### src/rtl/img_rsz_blk_avg_pkg.sv
// Shared types, widths and helpers for the block-averaging resizer.
// Optional rounding is selected in the top with the IMG_RSZ_ROUND_EN macro.
package img_rsz_blk_avg_pkg;

    localparam int unsigned RSZ_IMG_WIDTH_SIZE  = 2;
    localparam int unsigned RSZ_IMG_HEIGHT_SIZE = 2;
    localparam int unsigned PXL_PRIM_COLOR_NUM  = 3;
    localparam int unsigned PXL_PRIM_COLOR_W    = 8;

    localparam int unsigned BLK_WIDTH_MAX_SZ    = 8;
    localparam int unsigned BLK_HEIGHT_MAX_SZ   = 8;
    localparam int unsigned BLK_WIDTH_MAX_SZ_W  = $clog2(BLK_WIDTH_MAX_SZ + 1);
    localparam int unsigned BLK_HEIGHT_MAX_SZ_W = $clog2(BLK_HEIGHT_MAX_SZ + 1);

    localparam int unsigned IMG_WIDTH_IDX_W  = $clog2(RSZ_IMG_WIDTH_SIZE * BLK_WIDTH_MAX_SZ);
    localparam int unsigned IMG_HEIGHT_IDX_W = $clog2(RSZ_IMG_HEIGHT_SIZE * BLK_HEIGHT_MAX_SZ);
    localparam int unsigned RSZ_WIDTH_IDX_W  = $clog2(RSZ_IMG_WIDTH_SIZE);
    localparam int unsigned RSZ_HEIGHT_IDX_W = $clog2(RSZ_IMG_HEIGHT_SIZE);

    // Accumulator holds a full block sum of the largest block without overflow.
    localparam int unsigned RSZ_ACC_W = PXL_PRIM_COLOR_W + BLK_WIDTH_MAX_SZ_W + BLK_HEIGHT_MAX_SZ_W;

    localparam int unsigned BLK_LG_H_W   = $clog2(BLK_WIDTH_MAX_SZ_W);
    localparam int unsigned BLK_LG_V_W   = $clog2(BLK_HEIGHT_MAX_SZ_W);
    localparam int unsigned BLK_LG_SUM_W = ((BLK_LG_H_W > BLK_LG_V_W) ? BLK_LG_H_W : BLK_LG_V_W) + 1;

    typedef logic [PXL_PRIM_COLOR_NUM-1:0][PXL_PRIM_COLOR_W-1:0] FcRszPxlData_t;

    typedef struct packed {
        FcRszPxlData_t                 data;
        logic [RSZ_WIDTH_IDX_W-1:0]    x;
        logic [RSZ_HEIGHT_IDX_W-1:0]   y;
        logic                          last;
    } rsz_pxl_t;

    // Index of the highest set bit; a zero size maps to 0 (treated as 1).
    function automatic int unsigned log2_pow2(input logic [31:0] sz);
        int unsigned lg;
        lg = 0;
        for (int i = 0; i < 32; i++) begin
            if (sz[i]) begin
                lg = i;
            end
        end
        return lg;
    endfunction

endpackage

### src/rtl/img_rsz_out_reg.sv
// One-entry valid/ready output register; can drain and reload in the same cycle.
module img_rsz_out_reg
    import img_rsz_blk_avg_pkg::*;
(
    input  logic     Clk,
    input  logic     Reset,
    input  logic     load_i,
    input  rsz_pxl_t load_pxl_i,
    input  logic     rdy_i,
    output logic     vld_o,
    output rsz_pxl_t pxl_o,
    output logic     free_o
);

    typedef enum logic {
        ST_EMPTY = 1'b0,
        ST_FULL  = 1'b1
    } state_t;

    state_t   state_q;
    rsz_pxl_t pxl_q;

    always_ff @(posedge Clk) begin
        if (Reset) begin
            state_q <= ST_EMPTY;
            pxl_q   <= '0;
        end else begin
            case (state_q)
                ST_EMPTY: begin
                    if (load_i) begin
                        state_q <= ST_FULL;
                        pxl_q   <= load_pxl_i;
                    end
                end
                ST_FULL: begin
                    if (rdy_i) begin
                        if (load_i) begin
                            pxl_q <= load_pxl_i;
                        end else begin
                            state_q <= ST_EMPTY;
                        end
                    end
                end
                default: state_q <= ST_EMPTY;
            endcase
        end
    end

    assign vld_o  = (state_q == ST_FULL);
    assign pxl_o  = pxl_q;
    assign free_o = (state_q == ST_EMPTY) | rdy_i;

endmodule

### src/rtl/img_rsz_blk_avg.sv
// Block-averaging resizer: per-column accumulators reduce each source block to one pixel.
// Define IMG_RSZ_ROUND_EN for round-half-up averaging instead of truncation.
module img_rsz_blk_avg
    import img_rsz_blk_avg_pkg::*;
(
    input  logic                           Clk,
    input  logic                           Reset,
    input  FcRszPxlData_t                  PxlData_d1,
    input  logic [IMG_WIDTH_IDX_W-1:0]     PxlX_d1,
    input  logic [IMG_HEIGHT_IDX_W-1:0]    PxlY_d1,
    input  logic                           PxlVld_d1,
    output logic                           PxlRdy_d1,
    input  logic [BLK_WIDTH_MAX_SZ_W-1:0]  BlkSzHor,
    input  logic [BLK_HEIGHT_MAX_SZ_W-1:0] BlkSzVer,
    output FcRszPxlData_t                  RszPxlData,
    output logic [RSZ_WIDTH_IDX_W-1:0]     RszPxlX,
    output logic [RSZ_HEIGHT_IDX_W-1:0]    RszPxlY,
    output logic                           RszPxlLast,
    output logic                           RszPxlVld,
    input  logic                           RszPxlRdy,
    output logic                           FwdRszEn
);

    logic                          accept;
    logic                          frame_start;
    logic                          blk_end;
    logic [BLK_LG_H_W-1:0]         lg_h_q;
    logic [BLK_LG_H_W-1:0]         lg_h;
    logic [BLK_LG_V_W-1:0]         lg_v_q;
    logic [BLK_LG_V_W-1:0]         lg_v;
    logic [BLK_LG_SUM_W-1:0]       lg_sum;
    logic [IMG_WIDTH_IDX_W-1:0]    x_mask;
    logic [IMG_HEIGHT_IDX_W-1:0]   y_mask;
    logic [RSZ_WIDTH_IDX_W-1:0]    col;
    logic [RSZ_HEIGHT_IDX_W-1:0]   row;

    logic [RSZ_IMG_WIDTH_SIZE-1:0][PXL_PRIM_COLOR_NUM-1:0][RSZ_ACC_W-1:0] acc_q;
    logic [PXL_PRIM_COLOR_NUM-1:0][RSZ_ACC_W-1:0] sum;
    logic [PXL_PRIM_COLOR_NUM-1:0][RSZ_ACC_W-1:0] sum_rnd;
    FcRszPxlData_t                                avg;

    rsz_pxl_t load_pxl;
    rsz_pxl_t out_pxl;

    assign accept      = PxlVld_d1 & PxlRdy_d1;
    assign frame_start = accept && (PxlX_d1 == '0) && (PxlY_d1 == '0);

    // The first pixel of an image already uses the freshly presented block size.
    assign lg_h = frame_start ? BLK_LG_H_W'(log2_pow2(32'(BlkSzHor))) : lg_h_q;
    assign lg_v = frame_start ? BLK_LG_V_W'(log2_pow2(32'(BlkSzVer))) : lg_v_q;

    always_ff @(posedge Clk) begin
        if (Reset) begin
            lg_h_q <= '0;
            lg_v_q <= '0;
        end else if (frame_start) begin
            lg_h_q <= lg_h;
            lg_v_q <= lg_v;
        end
    end

    // Masks come from the encoded log2 so a non-power-of-2 size still closes blocks.
    assign x_mask  = IMG_WIDTH_IDX_W'((32'd1 << lg_h) - 32'd1);
    assign y_mask  = IMG_HEIGHT_IDX_W'((32'd1 << lg_v) - 32'd1);
    assign blk_end = ((PxlX_d1 & x_mask) == x_mask) && ((PxlY_d1 & y_mask) == y_mask);
    assign col     = RSZ_WIDTH_IDX_W'(PxlX_d1 >> lg_h);
    assign row     = RSZ_HEIGHT_IDX_W'(PxlY_d1 >> lg_v);
    assign lg_sum  = BLK_LG_SUM_W'(lg_h) + BLK_LG_SUM_W'(lg_v);

`ifdef IMG_RSZ_ROUND_EN
    logic [RSZ_ACC_W-1:0] rnd;
    assign rnd = (lg_sum == '0) ? '0 : (RSZ_ACC_W'(1) << (lg_sum - BLK_LG_SUM_W'(1)));
`endif

    always_comb begin
        sum     = '0;
        sum_rnd = '0;
        avg     = '0;
        for (int c = 0; c < PXL_PRIM_COLOR_NUM; c++) begin
            sum[c] = acc_q[col][c] + RSZ_ACC_W'(PxlData_d1[c]);
`ifdef IMG_RSZ_ROUND_EN
            sum_rnd[c] = sum[c] + rnd;
`else
            sum_rnd[c] = sum[c];
`endif
            avg[c] = PXL_PRIM_COLOR_W'(sum_rnd[c] >> lg_sum);
        end
    end

    // Column accumulators restart from zero once their block has been emitted.
    always_ff @(posedge Clk) begin
        if (Reset) begin
            acc_q <= '0;
        end else if (accept) begin
            for (int c = 0; c < PXL_PRIM_COLOR_NUM; c++) begin
                acc_q[col][c] <= blk_end ? '0 : sum[c];
            end
        end
    end

    always_comb begin
        load_pxl      = '0;
        load_pxl.data = avg;
        load_pxl.x    = col;
        load_pxl.y    = row;
        load_pxl.last = (col == RSZ_WIDTH_IDX_W'(RSZ_IMG_WIDTH_SIZE - 1)) &&
                        (row == RSZ_HEIGHT_IDX_W'(RSZ_IMG_HEIGHT_SIZE - 1));
    end

    img_rsz_out_reg u_out_reg (
        .Clk        (Clk),
        .Reset      (Reset),
        .load_i     (accept & blk_end),
        .load_pxl_i (load_pxl),
        .rdy_i      (RszPxlRdy),
        .vld_o      (RszPxlVld),
        .pxl_o      (out_pxl),
        .free_o     (PxlRdy_d1)
    );

    assign RszPxlData = out_pxl.data;
    assign RszPxlX    = out_pxl.x;
    assign RszPxlY    = out_pxl.y;
    assign RszPxlLast = out_pxl.last;
    assign FwdRszEn   = RszPxlVld & RszPxlRdy;

endmodule
### config.mk
export PLATFORM = ihp-sg13g2
export DESIGN_NAME = img_rsz_blk_avg
export DESIGN_NICKNAME = d
export VERILOG_FILES = /design/src/rtl/img_rsz_blk_avg_pkg.sv /design/src/rtl/img_rsz_out_reg.sv /design/src/rtl/img_rsz_blk_avg.sv
export SDC_FILE = /design/constraint.sdc
export NUM_CORES = 1
export LEC_CHECK = 0
export BUFFER_PORTS_ARGS = -buffer_cell sg13g2_buf_2
export CORE_ASPECT_RATIO = 1.5
export CORE_MARGIN = 22
export CORE_UTILIZATION = 50
export DETAILED_ROUTE_END_ITERATION = 16
export GPL_ROUTABILITY_DRIVEN = 0
export PLACE_DENSITY = 0.68
export RECOVER_POWER = 25
export SLEW_MARGIN = 20
export SYNTH_ARGS = -nofsm -noshare
export SYNTH_HDL_FRONTEND = slang
export SYNTH_SLANG_ARGS = --single-unit
export TNS_END_PERCENT = 50
### constraint.sdc
create_clock -name Clk -period 4.4 [get_ports Clk]
set_input_delay 0.22 -clock Clk [delete_from_list [all_inputs] [get_ports Clk]]
set_output_delay 0.22 -clock Clk [all_outputs]
set_load 0.02 [all_outputs]
Yosys cells after proc, flatten, opt, wreduce, memory -nomap -nowiden
Cells that the tools add are included.
- latch bits: 0
- ROM bits: 0
- output and inout bits: 30
- memory bits (writable): 0
- register bits after elaboration: 128
- word-level logic and storage cells: 75
- memories: 0
- input port bits: 44
- shifts and indexed selects: 7
- reductions and logical operators: 7
- muxes and demuxes: 28
- $add $sub $neg: 6
- magnitude comparators: 2
- eq/ne operators: 3
- div/mod/pow operators: 0
- bitwise gates (word level): 7
- multiply operators: 0
- operators with widths (kind ; count):
    $bwmux W96 ; 3
    $demux W48 S1 ; 3
    $mux W48 ; 3
    $mux W16 ; 4
    $mux W27 ; 2
    $pmux W27 S2 ; 1
    $add A16 B8 Y16 ; 3
    $shr A16 B3 Y8 ; 3
    $mux W32 ; 1
    $mux W2 ; 6
    $and A4 B4 Y4 ; 2
    $eq A4 B4 Y1 ; 2
    $logic_not A4 Y1 ; 2
    $shl A1 B2 Y4 const A ; 2
    $shr A4 B2 Y1 ; 2
    $sub A4 B1 Y4 const B ; 2
    $logic_and A1 B1 Y1 ; 5
    $mux W1 ; 4
    $add A2 B2 Y3 ; 1
    $and A1 B1 Y1 ; 3
    $lt A1 B2 Y1 const B ; 1
    $ne A2 B2 Y1 const B ; 1
    $pmux W1 S2 ; 1
    $ge A1 B1 Y1 const B ; 1
    other kinds (2) ; 2

Longest topological paths before layout
Gate-level depths: netlist (run 1).
- depth after elaboration: 15
- mapped depth: 21
- gate-level depth less buffers: 13

Cells and area by module
From an unflattened synthesis (run 1), not the netlist that was laid out.
- cell total of the unflattened synthesis: 1290
- area total of the unflattened synthesis: 17781.6 um^2
- by module, submodules not included (module ; times used ; cells each ; area an instance (um^2)):
    img_rsz_blk_avg ; 1 ; 1167 ; 15188.8
    img_rsz_out_reg ; 1 ; 123 ; 2592.8

Worst setup path after synthesis (run 1)
Ideal clock, no wire load.
- kind: input-to-reg
- start: input port RszPxlRdy
- end: register u_out_reg.pxl_q, in the netlist u_out_reg.pxl_o[26]
- path buffers: 6
- setup time: 0.138 ns
- arrival time: 2.513 ns
- stages on the path: 19
- slack: 1.749 ns
- required time: 4.262 ns
- cell sequence: nand2b_1 -> buf_2 -> nand4_1 -> buf_4 -> a221oi_1 -> buf_4 -> buf_8 -> nor2_2 -> buf_8 -> mux2_2 -> a221oi_1 -> nor2_2 -> o21ai_1 -> buf_2 -> nand4_1 -> nor2_2 -> a21oi_2 -> or4_1 -> a221oi_1
- cells in the longest elaborated chain, start to end: 14
- RTL lines (element ; line ; text):
    from (decl) ; img_rsz_blk_avg.sv:20 ; input logic RszPxlRdy,
    $or A1 B1 Y1 (*) ; img_rsz_out_reg.sv:51 ; assign free_o = (state_q == ST_EMPTY) | rdy_i;
    via PxlRdy_d1 ; img_rsz_blk_avg.sv:12 ; output logic PxlRdy_d1,
    $and A1 B1 Y1 (*) ; img_rsz_blk_avg.sv:45 ; assign accept = PxlVld_d1 & PxlRdy_d1;
    branches (longest 9 deep; another with $add A16 B8 Y16) ; - ;
    $mux W27 (*) ; img_rsz_out_reg.sv:30, img_rsz_out_reg.sv:37 ;
    $mux W27 ; img_rsz_out_reg.sv:36 ; if (rdy_i) begin
    $pmux W27 S2 (*) ; img_rsz_out_reg.sv:28 ; case (state_q)
    to (signal assigned) ; img_rsz_out_reg.sv:32 ; pxl_q <= load_pxl_i;
    to (signal assigned) ; img_rsz_out_reg.sv:38 ; pxl_q <= load_pxl_i;
    to (decl) ; img_rsz_out_reg.sv:21 ; rsz_pxl_t pxl_q;
Mark *: on every way through the listed nets, which the timed path passes. The select of a mux whose other input is x is not followed.
A chain may end at the register's enable or synchronous reset.

Worst setup path after layout (run 1)
- start: register u_out_reg.state_q, in the netlist u_out_reg.vld_o
- end: register u_out_reg.pxl_q, in the netlist u_out_reg.pxl_o[26]
- cells in the longest elaborated chain, start to end: 15
- RTL lines (element ; line ; text):
    from (decl) ; img_rsz_out_reg.sv:20 ; state_t state_q;
    from (signal assigned) ; img_rsz_out_reg.sv:25 ; state_q <= ST_EMPTY;
    from (signal assigned) ; img_rsz_out_reg.sv:31 ; state_q <= ST_FULL;
    from (signal assigned) ; img_rsz_out_reg.sv:40 ; state_q <= ST_EMPTY;
    branches (longest 15 deep; another with $add A16 B8 Y16) ; - ;
Several ways; the timed one is not identified. The select of a mux whose other input is x is not followed.

==> reports/results.txt, run 1 <==
status: finished, violations left
failing checks: max-fanout violations
Post-Route WL: 41850 um
Area Overhead vs Synth: 14.90%
Crit path largest cell delay: 0.49 ns
Clock Tree Buf Depth: 3
max-fanout violation count: 1
WL Metal2: 21790 um
skew final: 0.006470 ns
final worst slack: 0.8199 ns
Vias/cell: 6.380
crit share post-route: 81.37%
Num CTS Buffers: 49
Crit Path Category: flip-flop to flip-flop
Initial Utilization: 50.82%
Worst Tran Pin Value: 0.5289 ns
unrepaired setup endpoints after global routing: no
clock-pin slew on the worst setup and hold paths: 0.02 ns
H-tree levels: 5
Finished Cell Area: 21000 um^2
Tot GR Track Use: 10.09%
number of standard cells in the layout, taps in and fillers out: 1635
WP data required: 4.63 ns
PwrDens: 155.4 nW/um^2
Top delay family on crit path: simple AND/OR/NAND/NOR gates
Avg Cell Area, Syn: 12.96 um^2
max_cap viols: 0
post-route minimum period: 3.580 ns
Sw Pwr: 0.6081 mW
data arrival time of the critical path: 3.81 ns
nets@finish: 1673
Slew Limit Fails: 0
Pwr Total: 3.265 mW
Inst Count DP: 1577
Cell Area, Placed: 19500 um^2
TAP cells: 0
fmax: 279.3 MHz
Clk Latency, worst-skew pair: 0.37 ns
pre-CTS setup slack: 0.7505 ns
Critical Path Sink Type: flip-flop
first-pass GRT wire length: 65280 um
internal power: 2.656 mW
Yosys Warn Count: 1
Root Driver: buf_8
IR drop worst, VDD: 2152 uV
Seq pwr share: 46.2%
Net Sw Frac: 18.63%
r2r startpoint: u_out_reg.vld_o
routed wl Metal4: 2203 um
Final ANT Viol Nets: 0
min-delay src: RszPxlRdy
register bit total from synthesis: 120
# diodes: 0
vias post-DR: 10430
CTS tree: built
Relative slew margins: 78.91%
dpl hpwl: 32950 um
initial antenna violation count: 0
layout cell share with drive strength beyond 1: 6.300%
Synth Flop Type: dfrbpq_1
Pleak: 1012 nW
CP startpoint: u_out_reg.vld_o
die area: 55670 um^2
Die Wd: 200.1 um
Crit Path Max Fanout: 8
Buf+Inv Stages, Crit Path: 3
Crit-path slowest cell: nand4_1
Fin Setup TNS: 0 ns
Post-Synthesis Cell Area: 18280 um^2
GRT overflow: 0
TritonCTS Sinks: 120
CP startpoint kind: flip-flop
IO Pins: 74
CP Cell Sequence: nand2b_1, nand4_1, a221oi_1, buf_1, buf_1, buf_1, or4_1, nand3_1, a221oi_1, nor2_2, o21ai_1, nand4_1, xnor2_1, o21ai_1, or4_1, a221oi_1
TritonRoute pass-1 iters: 5
Cell variety after synth: 37
Hold WC Path Type: primary input to flip-flop
DR iter-0 viols: 741
total core area: 35970 um^2
sequential element share of the synthesized area: 32.16%
final hold viol count: 0
Routed WL per cell: 25.60 um
Gate Count Post-Synth: 1410
setup violators final: 0
vias in the first global route: 10090
Metal3 WL: 17850 um
number of remaining DRC errors: 0
PortBufs: 71
top sig layer: Metal5
Rows: 61
largest net degree at the start of global routing: 17
logic gate share of total power: 6.9%
Die Ht: 278.2 um
Clock power frac: 46.9%
[Yosys cell counts, drive strengths merged, types with 22 or more instances]
cell	count	area [um^2]
nand2	141	1023
xor2	22	319.3
inv	31	168.7
and3	23	292.1
a21o	24	304.8
buf	134	1103
xnor2	37	537.1
a22oi	41	444.8
dfrbpq	120	5879
nor3	43	404.6
mux2	43	782.0
and2	50	453.6
nand3	33	299.4
nor2	233	1702
a221oi	35	508.0
o21ai	127	1152
a21oi	157	1435
[power groups by stage]
stage          sequential, mW  clock [mW]  combinational (mW)
3_5_place_dp             1.52           0               0.224
4_1_cts                  1.51        1.54               0.226
3_3_place_gp             1.52           0               0.221
2_1_floorplan            1.53           0               0.139
6_report                 1.51        1.53               0.225
5_1_grt                  1.51        1.60               0.249
[repair_timing]
action / in CTS / in global routing
setup buffers: 0 / 0
hold endpoints to repair: 1 / 0
resized for setup: 0 / 0
hold buffers: 1 / 0
[stage by stage]
stage | util (%) | hold WS (ns)
floorplan | - | 0.2739
global placement | 54.20 | 0.2769
detailed placement | 54.20 | 0.2848
CTS | 58.55 | 0.1194
global route | 58.39 | 0.1411
finish | 58.39 | 0.1549
[routing by layer]
layer,track usage (%),vias to the layer above
Metal1,-,5313
Metal4,0.3512,2
Metal3,15.27,352
Metal2,25.93,4765
Metal5,0,-
[cell families (layout without fill, tap and decap cells)]
group           count (synthesis)  count (layout)  share of synthesized area (%)
xor+xnor                       59              59                          4.685
mux                            49              49                          5.529
compound gates                384             384                          21.04
buf+inv                       165             271                          6.958
flops                         120             120                          32.16
simple gates                  632             632                          29.59
other cells                     1             120                        0.03971
[worst register-to-register path, stage delays in order (launching register included)]
cell      delay [ns]
dfrbpq_1        0.18
nand2b_1        0.12
nand4_1         0.16
a221oi_1        0.28
buf_1           0.21
buf_1           0.21
buf_1           0.19
or4_1           0.12
nand3_1         0.12
a221oi_1        0.24
nor2_2          0.12
o21ai_1         0.32
nand4_1         0.49
xnor2_1         0.19
o21ai_1         0.10
or4_1           0.24
a221oi_1        0.16
[state kept, by name, indices dropped and copies added, names as in the netlist]
signal	count
u_out_reg.vld_o	1
lg_h_q	2
lg_v_q	2
acc_q	88
u_out_reg.pxl_o	27
[final timing paths]
| path | endpoint | slack, ns | cells past startpoint |
|---|---|---|---|
| worst min-delay path | u_out_reg.vld_o | 0.15 | 3 |
| worst max-delay path | u_out_reg.pxl_o[26] | 0.82 | 16 |
| worst min register to register | u_out_reg.pxl_o[11] | 0.28 | 2 |
| worst max register to register | u_out_reg.pxl_o[26] | 0.82 | 16 |
[cells in the final DEF, fill, tap and decap left out, types with 42 or more instances in the layout]
cell,n
o21ai_1,127
dfrbpq_1,120
tiehi,120
and2_1,50
buf_2,43
nand2_1,141
buf_1,139
a21oi_1,155
mux2_1,42
nor2_1,230
[cell type report]
cell class,count,area [um^2]
tie cells,120,870.9
flip-flops and latches,120,5879
clock inverters,8,43.55
repair buffers,183,1415
fillers,2122,14970
inverters,31,168.7
clock buffers,49,1504
multi-input cells,1124,11120
Power figures use the tool's default switching activity.
==> run 2, diff against run 1 <==
PLACE_DENSITY = 0.71   (was 0.68)
clock period = 3.2 ns   (was 4.4 ns; I/O delays follow)
==> run 2 against run 1 <==
Final cell count grew 4.8%. Worst setup slack worse by 0.55 ns. Maximum frequency increased by 22%. The run still ends with max-fanout violations unresolved. Count of clock-buffer cells in the layout did not move.
==> reports/results.txt, run 2 (same netlist as run 1, synthesis figures left out) <==
WP data required: 3.43 ns
fmax: 341.1 MHz
Fin Hold WS: 0.1679 ns
Crit path largest cell delay: 0.28 ns
CP startpoint kind: flip-flop
Crit Path Max Fanout: 6
Post-CTS Resized: 0
clock-pin slew on the worst setup and hold paths: 0.03 ns
Slew Limit Fails: 0
skew final: 0.01226 ns
nets@finish: 1752
Crit-path slowest cell: mux2_1
post-route minimum period: 2.932 ns
largest net degree at the start of global routing: 17
Crit Path Category: flip-flop to flip-flop
Routed WL per cell: 24.95 um
CTS tree: built
Die Wd: 200.1 um
largest reg by FF count: acc_q
initial antenna violation count: 0
Num CTS Buffers: 49
Worst Tran Pin Value: 0.4625 ns
IR drop worst, VDD: 5370 uV
final worst slack: 0.2679 ns
failing checks: max-fanout violations
status: finished, violations left
Tot GR Track Use: 10.32%
dpl hpwl: 34170 um
Die Ht: 278.2 um
crit share post-route: 91.63%
Pleak: 989.0 nW
Rows: 61
Area Overhead vs Synth: 18.60%
PortBufs: 71
final hold viol count: 0
WL Metal2: 21980 um
Critical Path Sink Type: flip-flop
Root Driver: buf_8
Layout fillers: 2053
Clock Tree Buf Depth: 3
max_cap viols: 0
most frequent CP cell: nand4_1
Fin Setup TNS: 0 ns
PwrDens: 207.5 nW/um^2
vias in the first global route: 10270
die area: 55670 um^2
CP Cell Sequence: nand2b_1, nand4_1, mux2_1, nor2_2, buf_1, nand4_1, a221oi_1, o21ai_1, o21ai_1, buf_2, nand4_1, buf_4, or3_1, and4_1, or4_1, a221oi_1
Initial Utilization: 50.82%
GRT overflow: 0
TritonRoute pass-1 iters: 5
number of flip-flops in the largest register: 88
number of remaining DRC errors: 0
most frequent cells in the layout: nor2_1, buf_1, a21oi_1
Hold WC Path Type: primary input to flip-flop
first-pass GRT wire length: 66910 um
TritonCTS Sinks: 120
Metal3 WL: 17510 um
total core area: 35970 um^2
data arrival time of the critical path: 3.17 ns
routed wl Metal4: 3273 um
commonest non-fill, non-tap cell in the layout: nor2_1
H-tree levels: 5
# diodes: 0
IO Pins: 74
max-fanout violation count: 1
vias post-DR: 10780
layout cell share with drive strength beyond 1: 7.293%
pre-CTS setup slack: 0.1656 ns
Vias/cell: 6.288
setup bufs post-CTS: 0
Final ANT Viol Nets: 0
setup violators final: 0
unrepaired setup endpoints after global routing: no
Relative slew margins: 81.55%
TAP cells: 0
Clk Latency, worst-skew pair: 0.38 ns
Post-Route WL: 42760 um
DR iter-0 viols: 835
## run 2: metrics by stage
stage                     power (mW)  utilization (%)  instances  cell area [um^2]
after CTS                      4.519            60.42       1714             21730
after detailed placement       2.409            56.08       1656             20170
after global placement         2.403            56.08       1656             20170
after global routing           4.632            60.27       1714             21680
after floorplan                2.292                -       1529             19140
final                          4.499            60.27       1714             21680
## run 2: metal layers
layer   global-route usage (%)  share of wire (%)  up-vias
Metal1                       -                  -     5480
Metal2                   27.09                 51     4832
Metal3                   14.93                 41      465
Metal4                  0.6626                7.7        0
Metal5                       0                  0        -
## run 2: path summary, 6_finish.rpt
kind | start | end | slack, ns | depth (start not counted)
setup / recovery | u_out_reg.vld_o | u_out_reg.pxl_o[26] | 0.27 | 16
hold / removal | PxlData_d1[8] | acc_q[16] | 0.17 | 6
setup reg to reg | u_out_reg.vld_o | u_out_reg.pxl_o[26] | 0.27 | 16
hold reg to reg | u_out_reg.pxl_o[11] | u_out_reg.pxl_o[11] | 0.29 | 2
## run 2: where the power goes
part	internal [mW]	switching [mW]
Sequential	2.06	0.00930
Clock	1.49	0.617
Combinational	0.108	0.213
Total	3.66	0.839
## run 2: final cells by class
| cell class | instances | area (um^2) | share of cell area [%] |
|---|---|---|---|
| tie | 120 | 870.9 | 4.017 |
| clock inverter | 8 | 43.55 | 0.2009 |
| multi-input combinational | 1124 | 11120 | 51.30 |
| timing repair buffer | 262 | 2092 | 9.649 |
| clock buffer | 49 | 1504 | 6.938 |
| inverter | 31 | 168.7 | 0.7783 |
| sequential | 120 | 5879 | 27.12 |
## run 2: timing repair
| item | CTS | global route |
|---|---|---|
| hold buffers | 1 | 0 |
| hold endpoints to repair | 1 | 0 |
| endpoints found under the setup margin | 0 | 0 |
## run 2: critical path: cells and delay by family, from the launching register on
family	cells	cell delay [ns]
and+or+nand+nor	8	1.21
DFF	1	0.18
AOI/OAI and AO/OA	4	0.66
muxes	1	0.28
buffers and inverters	3	0.44
==> run 3, diff against run 2 <==
SKIP_LAST_GASP = 1   (was default)
SYNTH_HIERARCHICAL = 1   (was default)
==> run 3 against run 2 <==
Count of clock-buffer cells in the layout unchanged. First-iteration DRC count decreased by 23%. The run still ends with max-fanout violations unresolved. Area after synthesis decreased by 2.7%. Largest cell class unchanged. Critical path type unchanged. Highest routed layer is now Metal5. Register-to-register slack worse by 0.08 ns. Worst hold slack worse by 0.11 ns.
==> reports/results.txt, run 3 <==
status: finished, violations left
failing checks: max-fanout violations
WP data required: 3.44 ns
layout cell share with drive strength beyond 1: 9.033%
vias in the first global route: 9445
post-synthesis xor/xnor area fraction: 4.898%
register bit total from synthesis: 120
Worst Tran Pin Value: 0.5319 ns
logic gate share of total power: 7.3%
Clock Tree Buf Depth: 3
Post-Route WL: 39700 um
DR iter-0 viols: 647
Avg Cell Area, Syn: 13.79 um^2
Hold WC Path Type: primary input to flip-flop
largest family of logic cells by synthesized area: simple AND/OR/NAND/NOR gates
Slew Limit Fails: 0
final core utilization: 60.43%
Inst Count DP: 1513
Vias/cell: 6.192
hold_buf cts: 0
simple-gate area share of the yosys netlist: 25.41%
Metal3 WL: 15980 um
Net Sw Frac: 18.04%
Rows: 60
Relative slew margins: 78.79%
Yosys Warn Count: 4
Crit Path Category: flip-flop to flip-flop
vias post-DR: 9802
Crit Path Max Fanout: 7
post-synthesis mux area share: 12.02%
internal power: 3.685 mW
final hold viol count: 0
TAP cells: 0
WL Metal2: 21110 um
WHS Endpoint: u_out_reg/vld_o
pre-CTS setup slack: -0.05877 ns
largest net degree at the start of global routing: 17
Gate Count Post-Synth: 1290
R2R Setup Slk: 0.19 ns
Sw Pwr: 0.8114 mW
Clock power frac: 46.7%
max-fanout violation count: 1
Final ANT Viol Nets: 0
TritonCTS Sinks: 120
r2r startpoint: u_out_reg/vld_o
CP Cell Sequence: nand2b_2, nand4_1, mux2_2, mux4_1, buf_8, buf_2, mux2_1, nand3_1, a221oi_1, buf_2, nand3b_1, nand3_1, buf_1, a21o_1, nand4_1, buf_4, buf_1, mux4_1, inv_1, nor2b_1, mux2_2
CTS tree: built
Compound-Gate Fraction of Synth Area: 17.00%
routed wl Metal4: 2584 um
Seq pwr share: 46.0%
Layout fillers: 1922
GRT overflow: 0
CP startpoint kind: flip-flop
Pleak: 968.2 nW
Tot GR Track Use: 9.587%
Buf+Inv Stages, Crit Path: 7
number of flip-flops in the largest register: 88
nets@finish: 1621
dpl hpwl: 31220 um
most frequent cells in the layout: buf_1, nand2_1, a21oi_1
initial antenna violation count: 0
crit share post-route: 94.15%
TritonRoute pass-1 iters: 5
PwrDens: 213.6 nW/um^2
number of standard cells in the layout, taps in and fillers out: 1583
Die Wd: 198.0 um
Crit path largest cell delay: 0.24 ns
Crit-path slowest cell: mux4_1
first-pass GRT wire length: 61820 um
IO Pins: 74
IR drop worst, VDD: 3547 uV
Num CTS Buffers: 49
Post-Synthesis Cell Area: 17780 um^2
clock-pin slew on the worst setup and hold paths: 0.02 ns
FF-to-FF End: u_out_reg/pxl_o[4]
Synth top area share: 33.06%
data arrival time of the critical path: 3.26 ns
Synth area leaders: dfrbpq_1, a21oi_1, mux2_1
Synth Flop Type: dfrbpq_1
H-tree levels: 5
Initial Utilization: 51.05%
Hold Path Stages: 3
Reg2Reg Depth: 21
Routed WL per cell: 25.08 um
fmax: 331.9 MHz
# diodes: 0
sequential element share of the synthesized area: 33.06%
number of remaining DRC errors: 0
largest reg by FF count: acc_q
Critical Path Sink Type: flip-flop
setup violators final: 0
max_cap viols: 0
Top delay family on crit path: multiplexers
die area: 54440 um^2
Area Overhead vs Synth: 18.39%
post-route minimum period: 3.013 ns
Root Driver: buf_8
total core area: 34840 um^2
min-delay src: RszPxlRdy
Die Ht: 275.0 um
Synth area leader: dfrbpq_1
Cell variety after synth: 38
final worst slack: 0.1872 ns
top cells by count, synth: nand2_1, a21oi_1, nor2_1
unrepaired setup endpoints after global routing: yes
commonest non-fill, non-tap cell in the layout: buf_1
Clk Latency, worst-skew pair: 0.37 ns
PortBufs: 71
most common cell in the netlist: nand2_1
skew final: 0.01054 ns
==> run 3: cells by family after synthesis <==
kind of cell / after synthesis
DFF: 120
muxes: 96
AOI/OAI and AO/OA: 308
other: 2
buffers and inverters: 161
and+or+nand+nor: 543
xor gates and xnor gates: 60
==> run 3: power by group through the flow <==
stage	clock network (mW)	registers [mW]	logic, mW
3_3_place_gp	0	2.09	0.321
5_1_grt	2.19	2.07	0.360
3_5_place_dp	0	2.09	0.326
6_report	2.10	2.07	0.328
2_1_floorplan	0	2.10	0.217
4_1_cts	2.12	2.07	0.328
==> run 3: layer usage <==
| layer | GRT usage, % | part of all wire (%) |
|---|---|---|
| Metal2 | 25.01 | 53 |
| Metal3 | 13.81 | 40 |
| Metal4 | 0.8120 | 6.5 |
| Metal5 | 0 | 0.060 |
==> run 3: final cells by class <==
| cell class | instances | area (um^2) | share of cell area, % |
|---|---|---|---|
| tie cells | 120 | 870.9 | 4.137 |
| flip-flops and latches | 120 | 5879 | 27.92 |
| clock inverters | 8 | 43.55 | 0.2068 |
| clock buffers | 49 | 1504 | 7.145 |
| repair buffers | 233 | 1900 | 9.024 |
| inverters | 46 | 263.1 | 1.250 |
| multi-input cells | 1007 | 10590 | 50.31 |
==> run 3: how the worst max path moves through the flow <==
| stage | from | end | slack [ns] | cells after the start |
|---|---|---|---|---|
| after floorplan | u_out_reg/vld_o | u_out_reg/pxl_o[25] | 0.34 | 19 |
| after global routing | u_out_reg/vld_o | u_out_reg/pxl_o[9] | -0.03 | 18 |
| after CTS | u_out_reg/vld_o | u_out_reg/pxl_o[8] | 0.05 | 18 |
| final | u_out_reg/vld_o | u_out_reg/pxl_o[4] | 0.19 | 21 |
| after global placement | PxlY_d1[0] | u_out_reg/pxl_o[9] | 0.04 | 19 |
| after detailed placement | PxlY_d1[0] | u_out_reg/pxl_o[8] | -0.06 | 21 |
==> run 3: timing repair <==
item / 4_1_cts / 5_1_grt
endpoints found under the setup margin: 0 / 22
resized for setup: 0 / 12
setup buffers: 0 / 13
==> run 3: worst min-delay path: cells and delay by family <==
kind                   cells  cell delay, ns
AND/OR/NAND/NOR            1            0.10
buffers and inverters      1            0.06
AO/OA/AOI/OAI              1            0.06
==> run 3: through the flow <==
stage | setup TNS [ns] | hold slack (ns) | power (mW) | instance area (um^2)
4_1_cts | 0 | 0.04609 | 4.515 | 20940
5_1_grt | -0.09960 | 0.05752 | 4.625 | 21050
6_report | 0 | 0.05987 | 4.498 | 21050
2_1_floorplan | 0 | 0.2768 | 2.316 | 18640
3_5_place_dp | -0.2641 | 0.2900 | 2.413 | 19390
3_3_place_gp | 0 | 0.2853 | 2.407 | 19390
